<file path="src/rtl/hangman_pkg.sv">
// hangman_pkg: game state and guess result encodings shared by the controller, renderer and score logic
package hangman_pkg;
  typedef enum logic [1:0] {START = 2'd0, INGAME = 2'd1, WINGAME = 2'd2, LOSTGAME = 2'd3} game_state_e;
  typedef enum logic [1:0] {HIT = 2'd0, MISS = 2'd1, REPEAT = 2'd2, BAD = 2'd3} result_e;
endpackage

</file>
<file path="src/rtl/hangman_guess_eval.sv">
// hangman_guess_eval: combinational classifier for one letter guess against the current round
module hangman_guess_eval import hangman_pkg::*; #(
  parameter int NUM_LETTERS = 26,
  parameter int MAX_WRONG = 10,
  localparam int LW = $clog2(NUM_LETTERS + 1),
  localparam int CW = $clog2(MAX_WRONG + 1)
) (
  input  logic [LW-1:0]          load_x,
  input  logic [NUM_LETTERS-1:0] guessed_mask,
  input  logic [NUM_LETTERS-1:0] word_mask,
  input  logic [CW-1:0]          lives,
  input  game_state_e            state,
  output result_e                result,
  output logic [NUM_LETTERS-1:0] next_guessed,
  output logic                   win_next,
  output logic                   lose_next
);
  logic [NUM_LETTERS-1:0] bit_x;
  logic is_letter, seen, in_word;
  // codes at or above NUM_LETTERS shift the one-hot out entirely
  always_comb begin
    bit_x = {{(NUM_LETTERS-1){1'b0}}, 1'b1} << load_x;
    is_letter = load_x < LW'(NUM_LETTERS);
    seen = |(bit_x & guessed_mask);
    in_word = |(bit_x & word_mask);
    next_guessed = guessed_mask | bit_x;
    win_next = ~|(word_mask & ~next_guessed);
    lose_next = lives == CW'(1);
    result = (!is_letter || state != INGAME) ? BAD : seen ? REPEAT : in_word ? HIT : MISS;
  end
endmodule

</file>
<file path="src/rtl/hangman_game_ctrl.sv">
// hangman_game_ctrl: hangman round FSM holding word/guess masks, lives and result pulses
module hangman_game_ctrl import hangman_pkg::*; #(
  parameter int NUM_LETTERS = 26,
  parameter int MAX_WRONG = 10,
  localparam int LW = $clog2(NUM_LETTERS + 1),
  localparam int CW = $clog2(MAX_WRONG + 1)
) (
  input  logic                   clk,
  input  logic                   reset,
  input  logic                   load,
  input  logic [LW-1:0]          load_x,
  input  logic [NUM_LETTERS-1:0] mask,
  output logic [1:0]             game_state,
  output logic [NUM_LETTERS-1:0] guessed_mask,
  output logic [NUM_LETTERS-1:0] reveal_mask,
  output logic [CW-1:0]          lives,
  output logic                   hit,
  output logic                   miss,
  output logic                   repeat_guess,
  output logic                   bad_cmd
);
  game_state_e state, state_d;
  logic [NUM_LETTERS-1:0] word_mask, word_d, guessed_d, next_guessed;
  logic [CW-1:0] lives_d;
  logic [3:0] pulse, pulse_d;
  result_e result;
  logic win_next, lose_next, is_start;
  hangman_guess_eval #(.NUM_LETTERS(NUM_LETTERS), .MAX_WRONG(MAX_WRONG)) u_eval (
    .load_x(load_x), .guessed_mask(guessed_mask), .word_mask(word_mask), .lives(lives),
    .state(state), .result(result), .next_guessed(next_guessed),
    .win_next(win_next), .lose_next(lose_next)
  );
  always_ff @(posedge clk) begin
    if (reset) begin
      state <= START;
      word_mask <= '0;
      guessed_mask <= '0;
      lives <= CW'(MAX_WRONG);
      pulse <= '0;
    end else begin
      state <= state_d;
      word_mask <= word_d;
      guessed_mask <= guessed_d;
      lives <= lives_d;
      pulse <= pulse_d;
    end
  end
  // pulse bits: {hit, miss, repeat_guess, bad_cmd}
  always_comb begin
    state_d = state;
    word_d = word_mask;
    guessed_d = guessed_mask;
    lives_d = lives;
    pulse_d = '0;
    is_start = load_x == LW'(NUM_LETTERS);
    if (load && is_start) begin
      if (|mask) begin
        state_d = INGAME;
        word_d = mask;
        guessed_d = '0;
        lives_d = CW'(MAX_WRONG);
      end else pulse_d = 4'b0001;
    end else if (load) begin
      pulse_d = result == HIT ? 4'b1000 : result == MISS ? 4'b0100 : result == REPEAT ? 4'b0010 : 4'b0001;
      if (result == HIT || result == MISS) guessed_d = next_guessed;
      if (result == HIT && win_next) state_d = WINGAME;
      if (result == MISS) lives_d = lives - CW'(1);
      if (result == MISS && lose_next) state_d = LOSTGAME;
    end
  end
  assign game_state = state;
  assign reveal_mask = word_mask & guessed_mask;
  assign {hit, miss, repeat_guess, bad_cmd} = pulse;
endmodule

</file>
<file path="config.mk">
export PLATFORM = ihp-sg13g2
export DESIGN_NAME = hangman_game_ctrl
export DESIGN_NICKNAME = d
export VERILOG_FILES = /design/src/rtl/hangman_pkg.sv /design/src/rtl/hangman_guess_eval.sv /design/src/rtl/hangman_game_ctrl.sv
export SDC_FILE = /design/constraint.sdc
export NUM_CORES = 1
export LEC_CHECK = 0
export BUFFER_PORTS_ARGS = -buffer_cell sg13g2_buf_2
export CAP_MARGIN = 10
export CORE_MARGIN = 20
export CORE_UTILIZATION = 60
export DETAILED_ROUTE_END_ITERATION = 8
export PLACE_DENSITY = 0.87
export SETUP_SLACK_MARGIN = 0.4
export SYNTH_ARGS = -nofsm -noshare
export SYNTH_HDL_FRONTEND = slang
export SYNTH_SLANG_ARGS = --single-unit
export TNS_END_PERCENT = 1
</file>
<file path="constraint.sdc">
create_clock -name clk -period 2.02 [get_ports clk]
set_input_delay 0.101 -clock clk [delete_from_list [all_inputs] [get_ports clk]]
set_output_delay 0.101 -clock clk [all_outputs]
set_load 0.05 [all_outputs]
</file>
# Word-level counts from Yosys, hierarchy flattened

Cells that the tools add are included.

Add/sub/neg operators: 1
$lt $le $gt $ge: 1
Equal/unequal tests: 6
Shift operators: 1
Multiplexer cells: 22
Bitwise logic cells: 6
Reduce and logical (&&, ||, !) cells: 20

Operators with widths:

| cell                 | number |
|---|---|
| $and 26x26->26       | 4 |
| $mux 26              | 4 |
| $reduce_or 26->1     | 4 |
| $mux 4               | 7 |
| $not 26->26          | 1 |
| $or 26x26->26        | 1 |
| $shl 1x5->26 const A | 1 |
| $mux 2               | 8 |
| $reduce_and 3->1     | 3 |
| $reduce_bool 2->1    | 3 |
| $eq 5x5->1 const B   | 1 |
| $lt 5x5->1 const B   | 1 |
| $eq 4x1->1 const B   | 1 |
| $ne 2x1->1 const B   | 2 |
| $sub 4x1->4 const B  | 1 |
| $logic_and 1x1->1    | 3 |
| $mux 3               | 1 |
| $reduce_bool 3->1    | 1 |
| $eq 2x1->1 const B   | 1 |
| $eq 2x2->1 const B   | 1 |
| $logic_not 1->1      | 2 |
| $logic_not 2->1      | 1 |
| $logic_or 1x1->1     | 2 |
| $mux 1               | 2 |
| $reduce_and 2->1     | 1 |

Register bits after elaboration: 62
Bits of input ports: 34
Output and inout bits: 62

# Depth between registers and ports, before layout

Gate-level depths: netlist of the first run.

Depth in word-level cells: 12
Mapped depth: 14
Depth with buffers taken out: 8

# Cells and area by module

From an unflattened synthesis of the first run, not the netlist that was laid out.

Cells, all modules: 516
Area total of the unflattened synthesis: 7267.6 um^2

Modules (own cells, without submodules):

| module             | instances | cells each | area each (um^2) |
|---|---|---|---|
| hangman_game_ctrl  | 1         | 325        | 5328.8 |
| hangman_guess_eval | 1         | 191        | 1938.8 |

# Least setup slack after synthesis of the first run

Ideal clock, no wire load.

Kind: flip-flop to flip-flop
Start: register guessed_mask[23]
End: register guessed_mask[16]
Library setup time: 0.123 ns
Data arrival time: 1.338 ns
Path slack: 0.559 ns
Stages on the path, launching flop included: 10
Period minus slack after synthesis: 1.461 ns
Cells stage by stage: dfrbpq_1 -> mux2_1 -> nand3_1 -> nand4_1 -> or4_1 -> nor3_2 -> and2_1 -> buf_2 -> a21oi_1 -> nor2_1

Longest elaborated chain between the ends: 8
Elaborated cells between the ends (all ways): 9
Those cells by class: 1 x eq/ne; 2 x mux; 1 x bitwise; 5 x reduce/logical

Ends and longest elaborated chain:

| item                                                 | RTL line                 | RTL |
|---|---|---|
| start: declaration                                   | hangman_game_ctrl.sv:14  | `output logic [NUM_LETTERS-1:0] guessed_mask,` |
| start signal: assignment                             | hangman_game_ctrl.sv:43  | `guessed_mask <= guessed_d;` |
| $and 26x26->26 *                                     | hangman_guess_eval.sv:24 | `seen = \|(bit_x & guessed_mask);` |
| $reduce_or 26->1 *                                   | hangman_guess_eval.sv:24 |  |
| $mux 2 * (2 in series)                               | hangman_guess_eval.sv:29 | `result = (!is_letter \|\| state != INGAME) ? BAD : seen ? REPEAT : in_word ? HIT : MISS;` |
| $eq 2x1->1 / $logic_not 2->1 (equally long branches) | hangman_game_ctrl.sv:65  | `if (result == HIT \|\| result == MISS) guessed_d = next_guessed;` |
| $logic_or 1x1->1 *                                   | hangman_game_ctrl.sv:65  |  |
| $reduce_bool 2->1 (no source line) *                 | -                        |  |
| $reduce_and 3->1 (no source line) *                  | -                        |  |

Mark *: on every way between the ends. The rest lies on a longest branch, timed or not.
A chain may end at the register's enable or synchronous reset.

# Worst setup path after layout of the first run

Start: input mask[18]
End: register guessed_mask[7]

Longest elaborated chain between the ends: 3

Ends and longest elaborated chain:

| item                              | RTL line                | RTL |
|---|---|---|
| start: declaration                | hangman_game_ctrl.sv:12 | `input logic [NUM_LETTERS-1:0] mask,` |
| $reduce_or 26->1                  | hangman_game_ctrl.sv:57 | `if (\|mask) begin` |
| $ne 2x1->1 (no source line)       | -                       |  |
| $reduce_and 3->1 (no source line) | -                       |  |

No other way between the ends.

==> flow_metrics.py, run 1 <==
metrics = {
    "status": {
        "status": "complete, but fails checks",
        "violations": "fanout limit",
    },
    "power_and_ir_drop": {
        "leakagePower_nw": 213,
        "finalPower_w": 0.00280,
        "pwr_density_cell_nw_per_um2": 297,
        "vdd_drop_max_v": 0.00280,
    },
    "floorplan": {
        "ioPinCount": 96,
        "fp.dieW_um": 152,
        "taps": 0,
        "fp.dieH_um": 152,
        "coreArea_sq_um": 11800,
        "dieArea_sq_um": 23100,
        "num_rows": 28,
        "start_util_pct": 63.6,
    },
    "clock_tree": {
        "path_clk_slew_ns": 0.03,
        "clock-sinks": 62,
        "cts_tree": "done",
        "clkLatencyLatePin_ns": 0.33,
        "cts_root_buffer": "buf_4",
        "cts_buffer_depth": 2,
        "numCtsBuffers": 17,
        "cts_max_level": 4,
    },
    "sta": {
        "post-route-min-period_ns": 1.59,
        "setup_viol_count_final": 0,
        "slew_violations": 0,
        "worst_slack_ns": 0.433,
        "slew_headroom_pct": 87.3,
        "drv_fanout": 1,
        "rsz0062_at_grt": "true",
        "finClkSkew_ns": 0.00976,
        "fin_tns_setup_ns": 0,
        "tightest_slew_ns": 0.317,
        "hold_slack_ns": 0.00795,
        "final-hold-violation-count": 0,
        "timing.fmax_mhz": 630,
        "period_share_pct": 78.6,
    },
    "placement": {
        "dpl.hpwl_mm": 15.6,
        "port_buffers": 95,
        "pre_cts_ws_ns": 0.167,
        "routabilityCongestion": 0.564,
    },
    "cells_and_area": {
        "register_area_sq_um": 3040,
        "layout_commonest_cell": "buf_2",
        "nets": 755,
        "fill_cells": 511,
        "multi_input_area_sq_um": 3760,
        "final_cell_mix": "buf_2 (105), a21oi_1 (73), nand2_1 (67)",
        "fin_util_pct": 79.6,
        "drive_above_1_share_pct": 19.6,
        "n_antenna_cell": 0,
        "syn2layout_area_growth_pct": 25.1,
    },
    "min_path": {
        "hp-class": "input pin to register",
        "hold_depth": 3,
        "holdCritStartpoint": "load_x[3]",
    },
    "worst_setup_path": {
        "rr_endpoint": "guessed_mask[7]",
        "ff2ff_setup_slack_ns": 0.48,
        "ff2ff_path_depth": 8,
        "worstPathMaxFanout": 8,
        "startpoint_type": "input pin",
        "required_ns": 2.23,
        "startpoint": "mask[18]",
        "crit_type": "input pin to register",
        "r2r-start": "guessed_mask[7]",
        "cp-end-kind": "register",
        "critPathArrivalTime_ns": 1.80,
        "cp-endpoint": "guessed_mask[7]",
    },
    "yosys": {
        "ys_warn_count": 1,
        "netlist_area_sq_um": 7530,
        "syn_inst": 505,
        "synth_cell_type_count": 36,
        "yosysSeqAreaShare_pct": 40.3,
        "syn_avg_cell_area_sq_um": 14.9,
        "synth_ff_type": "dfrbpq_1",
        "ys_seq_elements": 62,
    },
    "grt": {
        "grt_max_degree": 17,
        "grt_use_total_pct": 11.6,
        "first_global_vias": 4326,
        "gr-total-overflow": 0,
        "grt_pass1_wl_mm": 30.2,
        "antenna_found_initial": 0,
    },
    "detailed_routing": {
        "drc": 0,
        "wire_per_inst_um": 27.8,
        "first_pass_iters": 5,
        "ant_nets": 0,
        "drt_iter0_markers": 420,
        "vias_per_cell": 6.32,
        "wirelength_mm": 20.0,
        "vias": 4559,
    },
    "job": {
        "cap_violations": 0,
    },
}
[state kept, by name, summed over array words and instances (netlist names)]
signal / flops
word_mask: 26
lives: 4
game_state: 2
guessed_mask: 26
pulse: 4
[report_power, final]
group          switching, W  internal, W
registers        0.00000223      0.00166
logic              0.000111    0.0000842
clock network      0.000345     0.000598
[kinds of logic after synthesis]
logic type / synth area share [%]
simple gates: 33.8
compound gates: 13.8
flops: 40.3
buf+inv: 9.76
mux: 2.19
other cells: 0.0964
[cell type report]
type | instances | share of cell area, %
Clock buffer | 17 | 4.16
Clock inverter | 2 | 0.116
Inverter | 10 | 0.578
Multi-Input combinational cell | 395 | 39.9
Sequential cell | 62 | 32.2
Tie cell | 62 | 4.78
Timing Repair Buffer | 173 | 18.2
[through the flow]
step	std cells	instance area (sq um)
6_report	721	9420
3_5_place_dp	670	8520
4_1_cts	717	9380
5_1_grt	721	9420
3_3_place_gp	670	8520
2_1_floorplan	566	7970
[metal layers]
| metal | routed length, um | GRT usage (%) | vias to the layer above |
|---|---|---|---|
| Metal4 | 1860 | 1.06 | 43 |
| Metal3 | 8130 | 16.8 | 329 |
| Metal5 | 325 | 0 | - |
| Metal2 | 9700 | 30.2 | 2024 |
| Metal1 | - | - | 2163 |
[critical path: stages]
cell,delay [ns]
dlygate4sd3_1,0.37
buf_2,0.09
nor4_1,0.17
nand3_1,0.20
nor3_2,0.11
nand2b_1,0.12
buf_1,0.18
nor3_2,0.12
and2_1,0.16
a21oi_1,0.12
nor2_1,0.05
[cells in the mapped netlist (5+ instances only)]
library cell	n	area, sq um
nand4_1	23	250
nor2b_1	20	181
buf_8	11	259
nand3b_1	7	88.9
buf_4	9	131
inv_1	10	54.4
mux2_1	7	127
nand2b_1	23	209
dfrbpq_1	62	3040
nand2_1	67	486
o21ai_1	13	118
buf_1	5	36.3
nor4_1	9	98.0
a21oi_1	74	671
and2_1	38	345
nor2_2	5	54.4
nand3_1	20	181
nor2_1	42	305
buf_2	8	72.6
a21o_1	5	63.5
a22oi_1	12	130
[how the worst min path moves through the flow]
| stage | endpoint | slack, ns |
|---|---|---|
| 2_1_floorplan | word_mask[0] | 0.21 |
| 3_3_place_gp | word_mask[0] | 0.28 |
| 3_5_place_dp | word_mask[5] | 0.28 |
| 4_1_cts | guessed_mask[24] | 0.002 |
| 5_1_grt | guessed_mask[24] | -0.02 |
| 6_report | guessed_mask[24] | 0.008 |
[repair_timing]
| action | in CTS | in global routing |
|---|---|---|
| setup buffers | 0 | 4 |
| endpoints found under the hold margin | 28 | 0 |
| hold buffers | 28 | 0 |
| resized for setup | 0 | 5 |
| setup endpoints to repair | 0 | 43 |
Power figures use the tool's default switching activity.
==> inputs of run 2 (changes only) <==
- CORE_UTILIZATION: 60 -> 51
- PLACE_DENSITY: 0.87 -> 0.79
- clock period: 2.02 -> 1.3 ns (I/O delays scaled with it)
==> flow_metrics.py, run 2 (same netlist as run 1, synthesis figures left out) <==
metrics = {
    "grt": {
        "antenna_found_initial": 0,
        "first_global_vias": 4933,
        "gr-total-overflow": 0,
        "grt_pass1_wl_mm": 34.2,
        "grt_use_total_pct": 11.5,
        "grt_max_degree": 17,
    },
    "sta": {
        "timing.fmax_mhz": 680,
        "fin_tns_setup_ns": -2.98,
        "setup_viol_count_final": 33,
        "final-hold-violation-count": 0,
        "finClkSkew_ns": 0.00850,
        "slew_headroom_pct": 90.4,
        "rsz0062_at_grt": "true",
        "drv_fanout": 1,
        "worst_slack_ns": -0.171,
        "period_share_pct": 113,
        "tightest_slew_ns": 0.241,
        "post-route-min-period_ns": 1.47,
        "slew_violations": 0,
    },
    "placement": {
        "place_inst": 811,
        "dpl.hpwl_mm": 17.9,
        "port_buffers": 95,
        "routabilityCongestion": 0.570,
    },
    "min_path": {
        "hp-class": "input pin to register",
        "holdCritStartpoint": "mask[14]",
    },
    "clock_tree": {
        "clock-sinks": 62,
        "cts_max_level": 4,
        "cts_root_buffer": "buf_4",
        "path_clk_slew_ns": 0.03,
        "cts_tree": "done",
        "numCtsBuffers": 17,
        "cts_buffer_depth": 2,
        "clkLatencyLatePin_ns": 0.33,
    },
    "floorplan": {
        "num_rows": 31,
        "taps": 0,
        "fp.dieW_um": 161,
        "coreArea_sq_um": 14200,
        "ioPinCount": 96,
        "fp.dieH_um": 161,
        "dieArea_sq_um": 26100,
        "start_util_pct": 53.1,
    },
    "detailed_routing": {
        "wl_metal2_mm": 12.1,
        "ant_nets": 0,
        "wirelength_mm": 23.8,
        "vias": 5154,
        "vias_per_cell": 5.92,
        "wire_per_inst_um": 27.3,
        "drc": 0,
        "route.metal4.wl_mm": 1.79,
        "route.metal3.wl_mm": 9.93,
        "first_pass_iters": 4,
        "drt_iter0_markers": 384,
    },
    "worst_setup_path": {
        "startpoint_type": "register",
        "critPathArrivalTime_ns": 1.68,
        "startpoint": "word_mask[15]",
        "r2r-start": "word_mask[15]",
        "required_ns": 1.51,
        "worstPathMaxFanout": 4,
        "crit_type": "register to register",
        "cp-end-kind": "register",
    },
    "power_and_ir_drop": {
        "finalPower_w": 0.00460,
        "leakagePower_nw": 273,
        "vdd_drop_max_v": 0.00632,
        "pwr_density_cell_nw_per_um2": 402,
    },
    "job": {
        "cap_violations": 0,
    },
    "cells_and_area": {
        "fin_util_pct": 80.6,
        "final_cell_mix": "buf_1 (149), buf_2 (109), tiehi (62)",
        "layoutNonFillerInstCount": 870,
        "syn2layout_area_growth_pct": 51.8,
        "nets": 892,
        "n_antenna_cell": 0,
        "top_regs": "guessed_mask: 26 flops, word_mask: 26 flops",
        "layout_commonest_cell": "buf_1",
        "fill_cells": 565,
        "drive_above_1_share_pct": 30.7,
    },
    "status": {
        "status": "complete, but fails checks",
        "violations": "fanout limit, setup timing",
    },
}
## run 2: timing repair
item,4_1_cts,5_1_grt
pin swaps,20,44
hold buffers,25,0
setup buffers,1,2
hold endpoints to repair,27,0
resized for setup,22,107
setup endpoints to repair,93,108
## run 2: cell type report
cell class              instances  area (sq um)  area share, %
multi-input cells             395          4070           35.6
repair buffers                310          3300           28.9
flip-flops and latches         62          3070           26.8
clock buffers                  29           479           4.19
tie cells                      62           450           3.94
inverters                      10          54.4          0.476
clock inverters                 2          10.9         0.0953
## run 2: routing by layer
metal	up-vias	part of all wire (%)	GRT usage (%)
Metal1	2452	-	-
Metal2	2388	51	29.0
Metal3	312	42	17.8
Metal4	2	7.5	0.838
Metal5	-	0.017	0
## run 2: where the power goes
part	internal [W]	switching (W)
sequential	0.00258	0.00000343
combinational	0.000188	0.000203
clock	0.00103	0.000589
total	0.00380	0.000795
## run 2: final timing paths
check	endpoint	slack [ns]	depth (start not counted)
worst max-delay path	game_state[1]	-0.17	8
worst min-delay path	word_mask[14]	0.03	4
worst max register to register	game_state[1]	-0.17	8
worst min register to register	guessed_mask[0]	0.33	2
## run 2: metrics by stage
stage                     cell area, sq um  setup slack, ns  hold slack, ns
after CTS                            10800           -0.143         0.00299
after global placement                9780           -0.348           0.247
after global routing                 11400           -0.230          0.0177
after detailed placement              9780           -0.338           0.252
final                                11400           -0.171          0.0321
after floorplan                       7990          -0.0714           0.171
## run 2: critical path, cell delays in order, from the launching register on
cell	delay (ns)
dfrbpq_1	0.24
nand2b_1	0.10
nand4_1	0.13
a22oi_1	0.14
nand4_1	0.16
nor4_2	0.17
nand4_1	0.19
o21ai_1	0.09
a21o_1	0.13
==> inputs of run 3 (changes only) <==
- CORE_UTILIZATION: 51 -> 60
- GPL_TIMING_DRIVEN: default -> 1
- PLACE_DENSITY: 0.79 -> 0.87
- clock period: 1.3 -> 1.89 ns (I/O delays scaled with it)
==> flow_metrics.py, run 3 (same netlist as run 1, synthesis figures left out) <==
metrics = {
    "grt": {
        "gr-total-overflow": 0,
        "grt_pass1_wl_mm": 31.7,
        "grt_max_degree": 17,
        "grt_use_total_pct": 12.2,
        "first_global_vias": 4449,
        "antenna_found_initial": 0,
    },
    "power_and_ir_drop": {
        "finalPower_w": 0.00301,
        "leakagePower_nw": 208,
        "pwr_density_cell_nw_per_um2": 317,
        "vdd_drop_max_v": 0.00413,
    },
    "worst_setup_path": {
        "crit_path_max_incr_delay_ns": 0.39,
        "crit_family": "simple AND/OR/NAND/NOR gates",
        "crit_type": "input pin to register",
        "worstPathMaxFanout": 8,
        "critPathArrivalTime_ns": 1.73,
        "crit_chain": "buf_2, nor2b_1, buf_1, and2_1, a21oi_1, or4_1, nor4_2, nand4_1, o21ai_1, a21oi_1",
        "cp_num_buf_inv": 2,
        "startpoint_type": "input pin",
        "crit_slowest_cell": "nor2b_1",
        "cp-end-kind": "register",
        "path_common_cell": "a21oi_1",
        "required_ns": 2.10,
    },
    "sta": {
        "slew_violations": 0,
        "finClkSkew_ns": 0.00373,
        "final-hold-violation-count": 0,
        "post-route-min-period_ns": 1.52,
        "fin_tns_setup_ns": 0,
        "setup_viol_count_final": 0,
        "slew_headroom_pct": 83.2,
        "period_share_pct": 80.2,
        "rsz0062_at_grt": "true",
        "hold_slack_ns": 0.0963,
        "drv_fanout": 1,
        "tightest_slew_ns": 0.420,
        "timing.fmax_mhz": 660,
    },
    "detailed_routing": {
        "drc": 0,
        "vias_per_cell": 6.36,
        "wire_per_inst_um": 29.0,
        "vias": 4643,
        "drt_iter0_markers": 474,
        "wirelength_mm": 21.2,
        "ant_nets": 0,
        "first_pass_iters": 5,
    },
    "floorplan": {
        "start_util_pct": 63.6,
        "ioPinCount": 96,
        "fp.dieW_um": 152,
        "coreArea_sq_um": 11800,
        "taps": 0,
        "dieArea_sq_um": 23100,
        "num_rows": 28,
        "fp.dieH_um": 152,
    },
    "placement": {
        "routabilityCongestion": 0.573,
        "port_buffers": 95,
        "dpl.hpwl_mm": 16.0,
    },
    "status": {
        "status": "complete, but fails checks",
        "violations": "fanout limit",
    },
    "cells_and_area": {
        "drive_above_1_share_pct": 19.6,
        "final_cell_mix": "buf_2 (103), a21oi_1 (73), nand2_1 (67)",
        "top_regs": "guessed_mask: 26 flops, word_mask: 26 flops",
        "nets": 764,
        "layout_commonest_cell": "buf_2",
        "syn2layout_area_growth_pct": 26.1,
        "n_antenna_cell": 0,
        "fill_cells": 515,
    },
    "min_path": {
        "hp-class": "input pin to register",
    },
    "clock_tree": {
        "cts_buffer_depth": 2,
        "cts_max_level": 4,
        "numCtsBuffers": 17,
        "clkLatencyLatePin_ns": 0.33,
        "cts_tree": "done",
        "clock-sinks": 62,
        "cts_root_buffer": "buf_4",
        "path_clk_slew_ns": 0.03,
    },
    "job": {
        "cap_violations": 0,
    },
}
[run 3: changes by cell type in the layout (fill, tap and decap cells not counted), moves of 23 or more]
| cell | previous run | this run |
|---|---|---|
| buf_8 | 40 | 17 |
| a21oi_1 | 45 | 73 |
| nand2_2 | 25 | 0 |
| a21oi_2 | 30 | 2 |
| nand2_1 | 42 | 67 |
| buf_1 | 149 | 49 |
[run 3: what timing repair did]
action | 4_1_cts | 5_1_grt
gates resized for setup | 1 | 8
pin swaps | 0 | 8
hold endpoints to repair | 29 | 0
setup buffers | 0 | 6
gates cloned | 0 | 0
setup endpoints to repair | 24 | 45
hold buffers | 28 | 0
[run 3: report_power, final]
group	switching [W]	internal, W
Combinational	0.000123	0.0000908
Clock	0.000378	0.000640
Sequential	0.00000237	0.00177
Total	0.000503	0.00250
[run 3: layer usage]
layer	track usage (%)	vias to the layer above	wire, um
Metal2	30.9	2079	10200
Metal3	18.1	355	8600
Metal1	-	2194	-
Metal4	1.49	15	2190
Metal5	0	-	140
[run 3: final cells by class]
cell class	instances	area, sq um	share of cell area (%)
multi-input combinational	395	3760	39.6
sequential	62	3040	32.0
timing repair buffer	182	1790	18.8
tie	62	450	4.74
clock buffer	17	392	4.13
inverter	10	54.4	0.573
clock inverter	2	10.9	0.115
[run 3: through the flow]
| stage | setup slack [ns] | instances | cell area [sq um] | utilization, % |
|---|---|---|---|---|
| 2_1_floorplan | 0.429 | 566 | 7970 | - |
| 3_3_place_gp | 0.152 | 677 | 8550 | 72.2 |
| 3_5_place_dp | 0.0965 | 677 | 8550 | 72.2 |
| 4_1_cts | 0.320 | 724 | 9420 | 79.6 |
| 5_1_grt | 0.313 | 730 | 9490 | 80.2 |
| 6_report | 0.374 | 730 | 9490 | 80.2 |
[run 3: worst register-to-register path: cells and delay by family (launching register included)]
family / cells / stage delay (ns)
AOI/OAI and AO/OA: 1 / 0.08
muxes: 1 / 0.14
buffers and inverters: 1 / 0.11
and+or+nand+nor: 6 / 0.81
DFF: 1 / 0.22
[run 3: worst paths after layout]
kind | start | to | slack [ns] | depth (start not counted)
worst max-delay path | load_x[2] | game_state[0] | 0.37 | 10
worst min-delay path | mask[20] | pulse[0] | 0.1 | 6
worst max register to register | guessed_mask[12] | guessed_mask[1] | 0.41 | 9
worst min register to register | guessed_mask[25] | guessed_mask[25] | 0.33 | 2
